===== config.mk =====
export PLATFORM = ihp-sg13g2
export DESIGN_NAME = uart_rx
export DESIGN_NICKNAME = d
export VERILOG_FILES = /design/src/rtl/uart_rx.sv
export SDC_FILE = /design/constraint.sdc
export NUM_CORES = 1
export LEC_CHECK = 0
export ABC_AREA = 1
export BUFFER_PORTS_ARGS = -buffer_cell sg13g2_buf_4
export CORE_UTILIZATION = 55
export DETAILED_ROUTE_END_ITERATION = 8
export GPL_ROUTABILITY_DRIVEN = 0
export PLACE_DENSITY = 0.88
export RECOVER_POWER = 25
export SYNTH_ARGS = -nofsm -noshare
export SYNTH_HDL_FRONTEND = slang
export SYNTH_SLANG_ARGS = --single-unit
export TNS_END_PERCENT = 30

===== constraint.sdc =====
create_clock -name clk -period 1.57 [get_ports clk]
set_clock_uncertainty 0.05 [all_clocks]
set_input_delay 0 -clock clk [delete_from_list [all_inputs] [get_ports clk]]
set_output_delay 0 -clock clk [all_outputs]
set_load 0.01 [all_outputs]

===== src/rtl/uart_rx.sv =====
// uart_rx: 8N1 serial receiver for the rs232_tx stream.
// The line is double-flopped, the start bit is confirmed at its midpoint, and
// every later bit is sampled one full bit period after the previous sample.
// out_valid and out_frame_err are one-cycle pulses with no backpressure.
module uart_rx #(
  parameter int clocks_per_bit = 4
) (
  input  logic       clk,
  input  logic       reset,
  input  logic       in_rx,
  output logic [7:0] out_data,
  output logic       out_valid,
  output logic       out_frame_err,
  output logic       out_busy
);

  localparam int cw = $clog2(clocks_per_bit);
  localparam int half = clocks_per_bit / 2;
  localparam logic [cw-1:0] last_cycle = cw'(clocks_per_bit - 1);
  localparam logic [cw-1:0] half_cycle = cw'(half - 1);

  typedef enum logic [2:0] {
    S_IDLE,
    S_START,
    S_DATA,
    S_STOP,
    S_BREAK
  } state_t;

  // state is kept as a named enum so checkers can bind to it directly
  state_t        state;
  logic          sync1;
  logic          sync2;
  logic          rx;
  logic [cw-1:0] cycle_count;
  logic [2:0]    bit_count;
  logic [7:0]    shift;

  assign rx       = sync2;
  assign out_busy = (state != S_IDLE);

  // Two-flop synchronizer; resets to the idle-high line level
  always_ff @(posedge clk) begin
    if (reset) begin
      sync1 <= 1'b1;
      sync2 <= 1'b1;
    end else begin
      sync1 <= in_rx;
      sync2 <= sync1;
    end
  end

  // Frame FSM: start-bit qualification, data shift, stop check and break hold
  always_ff @(posedge clk) begin
    if (reset) begin
      state         <= S_IDLE;
      cycle_count   <= '0;
      bit_count     <= '0;
      shift         <= '0;
      out_data      <= '0;
      out_valid     <= 1'b0;
      out_frame_err <= 1'b0;
    end else begin
      out_valid     <= 1'b0;
      out_frame_err <= 1'b0;
      case (state)
        S_IDLE: begin
          cycle_count <= '0;
          if (!rx) state <= S_START;
        end
        S_START: begin
          cycle_count <= cycle_count + 1'b1;
          if (cycle_count == half_cycle) begin
            if (rx) begin
              // line came back high before mid start bit: treat as a glitch
              state <= S_IDLE;
            end else begin
              state       <= S_DATA;
              cycle_count <= '0;
              bit_count   <= '0;
            end
          end
        end
        S_DATA: begin
          if (cycle_count == last_cycle) begin
            cycle_count <= '0;
            shift       <= {rx, shift[7:1]};
            bit_count   <= bit_count + 3'd1;
            if (bit_count == 3'd7) state <= S_STOP;
          end else begin
            cycle_count <= cycle_count + 1'b1;
          end
        end
        S_STOP: begin
          if (cycle_count == last_cycle) begin
            cycle_count <= '0;
            if (rx) begin
              // leaving at mid stop bit lets a back-to-back start bit be caught
              out_data  <= shift;
              out_valid <= 1'b1;
              state     <= S_IDLE;
            end else begin
              out_frame_err <= 1'b1;
              state         <= S_BREAK;
            end
          end else begin
            cycle_count <= cycle_count + 1'b1;
          end
        end
        S_BREAK: begin
          // a held-low line reports once, then waits for idle
          if (rx) state <= S_IDLE;
        end
        default: state <= S_IDLE;
      endcase
    end
  end

endmodule


==> results of run 1 <==
==> sequential cells by signal, indices dropped and copies added, names as in the netlist <==
| name | cells |
|---|---|
| out_data | 8 |
| out_frame_err | 1 |
| bit_count | 3 |
| out_valid | 1 |
| state | 3 |
| cycle_count | 2 |
| shift | 8 |
| sync1 | 1 |
| rx | 1 |
==> critical path, stage by stage, from the launching register on <==
cell and delay [ns]:
dfrbpq_1 0.24, inv_1 0.10, nor3_2 0.12, nand4_1 0.26
buf_1 0.18, o21ai_1 0.12, a21oi_1 0.05
==> per-layer routing <==
metal	global-route usage, %	vias up
Metal3	7.12	19
Metal5	0	-
Metal2	13.8	450
Metal1	-	567
Metal4	0	0
==> cells in the final DEF, fill, tap and decap left out, drive strengths merged, types with 3 or more instances in the layout <==
cell	count
o21ai	20
nor2	12
inv	24
dfrbpq	28
nand2	18
dlygate4sd2	8
nor3	3
tiehi	28
buf	16
a21oi	24
nand3	5
==> through the flow <==
step / cells / hold slack (ns)
global route: 195 / 0.245
CTS: 195 / 0.234
floorplan: 174 / 0.00272
finish: 195 / 0.231
detailed placement: 188 / 0.108
global placement: 188 / 0.102
==> how the worst max path moves through the flow <==
stage,start,endpoint,slack [ns]
final,state[1]$_SDFFE_PP0P_,out_data[0]$_SDFFE_PP0P_,0.34
after detailed placement,state[1]$_SDFFE_PP0P_,out_data[0]$_SDFFE_PP0P_,0.37
after global placement,state[2]$_SDFFE_PP0P_,out_data[1]$_SDFFE_PP0P_,0.42
after floorplan,state[2]$_SDFFE_PP0P_,out_data[5]$_SDFFE_PP0P_,0.60
after CTS,state[1]$_SDFFE_PP0P_,out_data[0]$_SDFFE_PP0P_,0.34
after global routing,state[1]$_SDFFE_PP0P_,out_data[2]$_SDFFE_PP0P_,0.23
==> area by class of cell <==
class / instances / area, um^2
Multi-Input combinational cell: 89 / 798
Clock buffer: 5 / 45.4
Inverter: 24 / 136
Timing Repair Buffer: 21 / 259
Sequential cell: 28 / 1370
Fill cell: 212 / 1410
Tie cell: 28 / 203
==> repair_timing <==
item	CTS	global route
hold endpoints to repair	5	0
hold buffers	2	0
gates resized for setup	0	0
==> power by group through the flow <==
stage	clock, mW	combinational (mW)	sequential [mW]
global route	0.226	0.447	1.07
finish	0.195	0.393	1.07
floorplan	0	0.353	1.07
detailed placement	0	0.386	1.09
global placement	0	0.372	1.09
CTS	0.203	0.391	1.07
==> cell families after synthesis <==
family                    share of synthesized area [%]
DFF                                                56.9
AOI/OAI and AO/OA                                  16.6
xor gates and xnor gates                          0.602
and+or+nand+nor                                    16.0
other                                             0.301
buffers and inverters                              9.71
==> impl_metrics.tcl, run 1 <==
set metrics [dict create \
    rrSetupSlack_ns 0.34 \
    required_ns 1.62 \
    fin_total_pwr_mw 1.66 \
    place_ws_ns 0.368 \
    wl_metal2_um 1870 \
    std_cell_rows 17 \
    grt_setup_unrepaired "false" \
    syn_area_per_cell_um2 16.4 \
    synth.cell_area_mm2 0.00241 \
    p_int_mw 1.24 \
    setup_tns_ns 0 \
    dr_total_vias 1036 \
    grt_pass1_wl_um 5710 \
    layout_min_cycle_time_ns 1.23 \
    p_sw_share_pct 25.0 \
    min_period_over_period_pct 78.6 \
    htreeDepth 2 \
    final_util_pct 66.6 \
    clk_latency_ns 0.21 \
    p_comb_share_pct 23.7 \
    root_buffer "buf_2" \
    crit_type "reg -> reg" \
    drv_fanout 0 \
    tap_cells 0 \
    die_y_um 101 \
    viasPerCell 5.31 \
    postCtsSetupBuffers 0 \
    yosysUniqueCellTypes 23 \
    r2r_start "state[1]$_SDFFE_PP0P_" \
    dr.first_iter.drc_count 60 \
    power.leakage_nw 99.4 \
    cap_violations 0 \
    synth-main-ff-cell "dfrbpq_1" \
    synthTopCellsByArea "dfrbpq_1, a21oi_1, o21ai_1, inv_1, nand2_1" \
    first_global_vias 1033 \
    timing.critical_path.from_type "flip-flop" \
    start_util_pct 57.1 \
    grt_max_degree 9 \
    synthTopCellsByCount "dfrbpq_1, a21oi_1, inv_1" \
    place_hpwl_um 2700 \
    route.detailed.drc 0 \
    ys_ff_latch 28 \
    pin_count 14 \
    clockPowerShare_pct 11.8 \
    outcome "complete, no violations" \
    nets 200 \
    cts_sinks 28 \
    diodes 0 \
    path_clk_slew_ns 0.08 \
    worstPathArrival_ns 1.28 \
    dieArea_mm2 0.0102 \
    drt_wl_total_um 3330 \
    first_pass_iters 4 \
    hp-class "reg -> reg" \
    slew_violations 0 \
    antenna_found_initial 0 \
    yosys_warnings 1 \
    reg2reg_depth 6 \
    drive_gt1_share_pct 9.74 \
    hold_viol_final 0 \
    synth_top_area_share_pct 56.9 \
    synth_top_area_cell "dfrbpq_1" \
    grt_overflow 0 \
    die_w_um 101 \
    core-area_mm2 0.00423 \
    hp-start "sync1$_SDFF_PP1_" \
    ctsLongestPathBuffers 2 \
    worst_pin_slew_ns 0.263 \
    postPlaceCellArea_mm2 0.00274 \
    setup_viol 0 \
    fin_ws_ns 0.336 \
    avgRoutedWirePerCell_um 17.1 \
    cts_tree "built" \
    power.switching_uw 414 \
    holdPathStages 1 \
    whs_endpoint "rx$_SDFF_PP1_" \
    yosysMostFrequentCell "dfrbpq_1" \
    top_layer_used "Metal4" \
    wl_metal3_um 1370 \
    peakVddDrop_mv 6.27 \
    rr_endpoint "out_data[0]$_SDFFE_PP0P_" \
    cts-buffers-inserted 5 \
    synthCells 147 \
    relSlewSlack_pct 89.5 \
    seq_area_frac_synth_pct 56.9 \
    metal4RoutedLength_um 95 \
    fmax_mhz 810 \
    power.density_mw_per_mm2 589 \
    fin_area_mm2 0.00281 \
    power_frac_seq_pct 64.5 \
    crit_fanout 6 \
    timing.critical_path.to_type "flip-flop" \
    area_growth_pct 16.7 \
    ant_nets 0 \
    io_buffers 13 \
    grt_use_total_pct 5.01 \
]
No activity file was read; power rests on OpenSTA's default activity.
==> run 2: changes to the inputs <==
- clock period: 1.57 -> 1.23 ns (I/O delays scaled with it)
==> run 2 against run 1 <==
  * Global-route usage is 0.25 points higher
  * Power grew 30%
  * Non-clock buffer count is 8 higher
  * Sequential cell count unchanged
  * Sequential share of layout area is 0.80 points lower
  * First-iteration DRC count increased by 63%
  * Clock power rose by 30%
  * Critical path depth is 1 higher
  * Via count is 4.4% higher
  * Largest power group unchanged
==> impl_metrics.tcl, run 2 (same netlist as run 1, synthesis figures left out) <==
set metrics [dict create \
    outcome "complete, no violations" \
    p_comb_share_pct 24.8 \
    std_cell_rows 17 \
    grt_use_total_pct 5.26 \
    cts_tree "built" \
    die_w_um 101 \
    worstPathBufferInverterCount 3 \
    fillerInstances 207 \
    relSlewSlack_pct 91.4 \
    first_pass_iters 4 \
    regArea_mm2 0.00138 \
    grt_overflow 0 \
    tap_cells 0 \
    worstPathArrival_ns 1.20 \
    cts_sinks 28 \
    nets 208 \
    grt_max_degree 9 \
    slew_violations 0 \
    setup_tns_ns 0 \
    pin_count 14 \
    holdWs_ns 0.229 \
    multi_input_area_um2 798 \
    layout_min_cycle_time_ns 1.16 \
    htreeDepth 2 \
    die_y_um 101 \
    crit_end "out_data[4]$_SDFFE_PP0P_" \
    rr_endpoint "out_data[4]$_SDFFE_PP0P_" \
    power.switching_uw 549 \
    hold_viol_final 0 \
    slowest_stage "dfrbpq_2" \
    path_clk_slew_ns 0.08 \
    crit_fanout 6 \
    crit_type "reg -> reg" \
    clockPowerShare_pct 11.8 \
    antenna_found_initial 0 \
    cp_num_cells 7 \
    min_period_over_period_pct 94.5 \
    worst_pin_slew_ns 0.215 \
    grt_pass1_wl_um 6010 \
    dr.first_iter.drc_count 98 \
    power.density_mw_per_mm2 750 \
    diodes 0 \
    required_ns 1.27 \
    drv_fanout 0 \
    peakVddDrop_mv 8.00 \
    setup_viol 0 \
    io_buffers 13 \
    clk_latency_ns 0.21 \
    final_cell_mix "tiehi, dfrbpq_1, a21oi_1" \
    hp-class "reg -> reg" \
    r2r_start "state[1]$_SDFFE_PP0P_" \
    drive_gt1_share_pct 10.3 \
    rrSetupSlack_ns 0.07 \
    dr_total_vias 1082 \
    p_sw_share_pct 25.5 \
    root_buffer "buf_2" \
    cap_violations 0 \
    route.detailed.drc 0 \
    fin_total_pwr_mw 2.15 \
    power_frac_seq_pct 63.5 \
    path_delay_family "simple AND/OR/NAND/NOR gates" \
    core-area_mm2 0.00423 \
    drt_wl_total_um 3640 \
    final_util_pct 67.9 \
    max_stage_delay_ns 0.22 \
    timing.critical_path.from_type "flip-flop" \
    ctsLongestPathBuffers 2 \
    cts-buffers-inserted 5 \
    ant_nets 0 \
    fmax_mhz 861 \
    area_growth_pct 19.0 \
    place_hpwl_um 2800 \
    path_cells "inv_1 -> nor3_2 -> nand4_1 -> buf_2 -> buf_1 -> o21ai_1 -> a21oi_1" \
    reg2reg_depth 7 \
    avgRoutedWirePerCell_um 17.9 \
    dieArea_mm2 0.0102 \
    instances_no_fill 203 \
    timing.critical_path.to_type "flip-flop" \
    viasPerCell 5.33 \
    top_regs "out_data: 8 flops, shift: 8 flops" \
    startpoint "state[1]$_SDFFE_PP0P_" \
    power.leakage_nw 97.6 \
    start_util_pct 57.1 \
    first_global_vias 1060 \
    layout_commonest_cell "tiehi" \
    p_int_mw 1.60 \
    dp.cells 190 \
]
==> run 2: cell types whose count changed in the layout (fill, tap and decap cells not counted), sizes merged <==
cell and change:
buf +9, dlygate4sd2 -1
==> run 2: how the worst min path moves through the flow <==
stage / slack, ns / start / depth (start not counted) / end
global route: 0.25 / sync1$_SDFF_PP1_ / 1 / rx$_SDFF_PP1_
detailed placement: 0.11 / reset / 2 / bit_count[2]$_SDFFE_PP0P_
global placement: 0.10 / reset / 2 / bit_count[2]$_SDFFE_PP0P_
CTS: 0.23 / sync1$_SDFF_PP1_ / 1 / rx$_SDFF_PP1_
floorplan: 0.003 / reset / 1 / bit_count[2]$_SDFFE_PP0P_
finish: 0.23 / sync1$_SDFF_PP1_ / 1 / rx$_SDFF_PP1_
==> run 2: what timing repair did <==
action | CTS | global route
setup buffers | 0 | 6
endpoints found under the hold margin | 5 | 0
setup endpoints to repair | 0 | 9
gates resized for setup | 0 | 3
hold buffers | 2 | 0
==> run 2: through the flow <==
stage	setup slack, ns	area, um^2
finish	0.0679	2870
global route	-0.0346	2870
CTS	0.0376	2830
detailed placement	0.0713	2760
global placement	0.137	2760
floorplan	0.262	2610
==> run 2: power groups by stage <==
stage / combinational, mW / sequential, mW / clock [mW]
2_1_floorplan: 0.450 / 1.37 / 0
3_3_place_gp: 0.475 / 1.39 / 0
3_5_place_dp: 0.501 / 1.39 / 0
4_1_cts: 0.507 / 1.36 / 0.260
5_1_grt: 0.604 / 1.37 / 0.295
6_report: 0.533 / 1.37 / 0.253
==> run 2: area by class of cell <==
class | count | share of cell area (%)
Tie cell | 28 | 7.08
Clock buffer | 5 | 1.58
Inverter | 24 | 4.74
Sequential cell | 28 | 47.9
Timing Repair Buffer | 29 | 10.8
Multi-Input combinational cell | 89 | 27.8
==> run 2: worst reg2reg max path, stage delays in order (launching register included) <==
cell and delay, ns:
dfrbpq_2 0.22, inv_1 0.08, nor3_2 0.14, nand4_1 0.19, buf_2 0.15, buf_1 0.08
o21ai_1 0.10, a21oi_1 0.05
==> run 2: per-layer routing <==
| metal | routed length, um | GRT usage, % | vias to the layer above |
|---|---|---|---|
| Metal4 | 135 | 0 | 0 |
| Metal5 | 0 | 0 | - |
| Metal3 | 1410 | 7.29 | 29 |
| Metal1 | - | - | 583 |
| Metal2 | 2100 | 14.8 | 470 |
==> run 3: changes to the inputs <==
- REMOVE_ABC_BUFFERS: unset -> 1
==> run 3 against run 2 <==
  * Combinational power shrank 4%
  * Register-to-register slack better by 0.02 ns
  * Clock power about the same
  * Largest power group unchanged
  * Power is 0.74% lower
  * Non-clock buffer count decreased by 4
  * Sequential share of layout area up 0.43 points
  * Fmax is 2.0% higher
  * Cell area down 1.0%
  * Largest cell class unchanged
  * Clock-buffer cell count unchanged
  * Critical endpoint is now out_data[0]$_SDFFE_PP0P_
==> impl_metrics.tcl, run 3 (same netlist as run 1, synthesis figures left out) <==
set metrics [dict create \
    outcome "complete, no violations" \
    max_stage_delay_ns 0.28 \
    die_y_um 101 \
    start_util_pct 57.1 \
    nets 204 \
    worst_pin_slew_ns 0.184 \
    antenna_found_initial 0 \
    relSlewSlack_pct 92.7 \
    first_global_vias 1038 \
    final_cell_mix "tiehi, dfrbpq_1, a21oi_1" \
    startpoint "state[2]$_SDFFE_PP0P_" \
    drt_wl_total_um 3490 \
    setup_viol 0 \
    ctsLongestPathBuffers 2 \
    area_growth_pct 17.8 \
    rr_endpoint "out_data[0]$_SDFFE_PP0P_" \
    power.density_mw_per_mm2 752 \
    fmax_mhz 878 \
    clk_latency_ns 0.21 \
    grt_pass1_wl_um 5770 \
    crit_fanout 8 \
    layout_commonest_cell "tiehi" \
    hp-start "sync1$_SDFF_PP1_" \
    die_w_um 101 \
    slew_violations 0 \
    peakVddDrop_mv 9.33 \
    avgRoutedWirePerCell_um 17.5 \
    hp-class "reg -> reg" \
    path_cells "nor3_2 -> nand4_1 -> buf_1 -> buf_1 -> o21ai_1 -> a21oi_1" \
    whs_endpoint "rx$_SDFF_PP1_" \
    pin_count 14 \
    place_hpwl_um 2700 \
    fin_total_pwr_mw 2.14 \
    worstPathArrival_ns 1.18 \
    io_buffers 13 \
    dr.first_iter.drc_count 137 \
    drv_fanout 0 \
    cts_tree "built" \
    core-area_mm2 0.00423 \
    cts_sinks 28 \
    ant_nets 0 \
    required_ns 1.27 \
    crit_top_cell "buf_1" \
    slowest_stage "dfrbpq_1" \
    crit_type "reg -> reg" \
    final_util_pct 67.2 \
    drive_gt1_share_pct 11.1 \
    root_buffer "buf_2" \
    first_pass_iters 4 \
    hold_viol_final 0 \
    std_cell_rows 17 \
    path_clk_slew_ns 0.08 \
    timing.critical_path.from_type "flip-flop" \
    timing.critical_path.to_type "flip-flop" \
    dieArea_mm2 0.0102 \
    route.detailed.drc 0 \
    reg2reg_depth 6 \
    min_period_over_period_pct 92.6 \
    grt_overflow 0 \
    htreeDepth 2 \
    power.leakage_nw 98.5 \
    dr_total_vias 1072 \
    rrSetupSlack_ns 0.09 \
    tap_cells 0 \
    r2r_start "state[2]$_SDFFE_PP0P_" \
    holdPathStages 1 \
    top_regs "out_data: 8 flops, shift: 8 flops" \
    viasPerCell 5.39 \
    layout_min_cycle_time_ns 1.14 \
    cap_violations 0 \
    diodes 0 \
    cts-buffers-inserted 5 \
    grt_use_total_pct 5.02 \
    grt_max_degree 9 \
]
run 3: changes by cell type in the layout (fill, tap and decap cells not counted):
cell,change
buf_1,-4
buf_4,+1
dfrbpq_1,+1
dfrbpq_2,-1
dlygate4sd2_1,-1
inv_1,-1
inv_2,+1
run 3: per-stage QoR:
step	std cells	setup TNS [ns]	worst slack [ns]	hold slack [ns]	area [um^2]
after floorplan	169	-0.521	-0.0651	0.00272	2510
after global placement	189	0	0.149	0.0997	2750
after detailed placement	189	0	0.0686	0.100	2750
after CTS	196	0	0.0185	0.230	2830
after global routing	199	-0.00707	-0.00707	0.233	2840
final	199	0	0.0909	0.231	2840
run 3: worst max-delay path: cells and delay by family, from the launching register on:
kind,cells,cell delay (ns)
AO/OA/AOI/OAI,2,0.14
buffers and inverters,2,0.21
flip-flops,1,0.28
AND/OR/NAND/NOR,2,0.33
run 3: cell type report:
| class | instances | area (um^2) |
|---|---|---|
| clock buffers | 5 | 45.4 |
| fillers | 212 | 1390 |
| inverters | 24 | 138 |
| multi-input cells | 89 | 798 |
| flip-flops and latches | 28 | 1370 |
| tie cells | 28 | 203 |
| repair buffers | 25 | 281 |
run 3: where the power goes:
group | switching, mW | total (mW) | internal, mW
sequential | 0.0580 | 1.37 | 1.31
clock | 0.170 | 0.252 | 0.0819
combinational | 0.315 | 0.514 | 0.199
total | 0.543 | 2.14 | 1.59
run 3: worst max-delay path by stage:
stage	to	slack, ns
2_1_floorplan	out_data[0]$_SDFFE_PP0P_	-0.07
4_1_cts	out_data[7]$_SDFFE_PP0P_	0.02
6_report	out_data[0]$_SDFFE_PP0P_	0.09
3_5_place_dp	out_data[7]$_SDFFE_PP0P_	0.07
5_1_grt	out_data[0]$_SDFFE_PP0P_	-0.007
3_3_place_gp	out_data[4]$_SDFFE_PP0P_	0.15
run 3: metal layers:
metal / track usage, % / routed length [um] / vias up
Metal3: 7.29 / 1400 / 36
Metal2: 13.4 / 1920 / 462
Metal5: 0 / 0 / -
Metal1: - / - / 574
Metal4: 0.284 / 163 / 0
run 3: timing repair:
action	CTS	global route
resized for setup	0	3
hold endpoints to repair	7	0
setup buffers	0	3
hold buffers	2	0
endpoints found under the setup margin	0	8
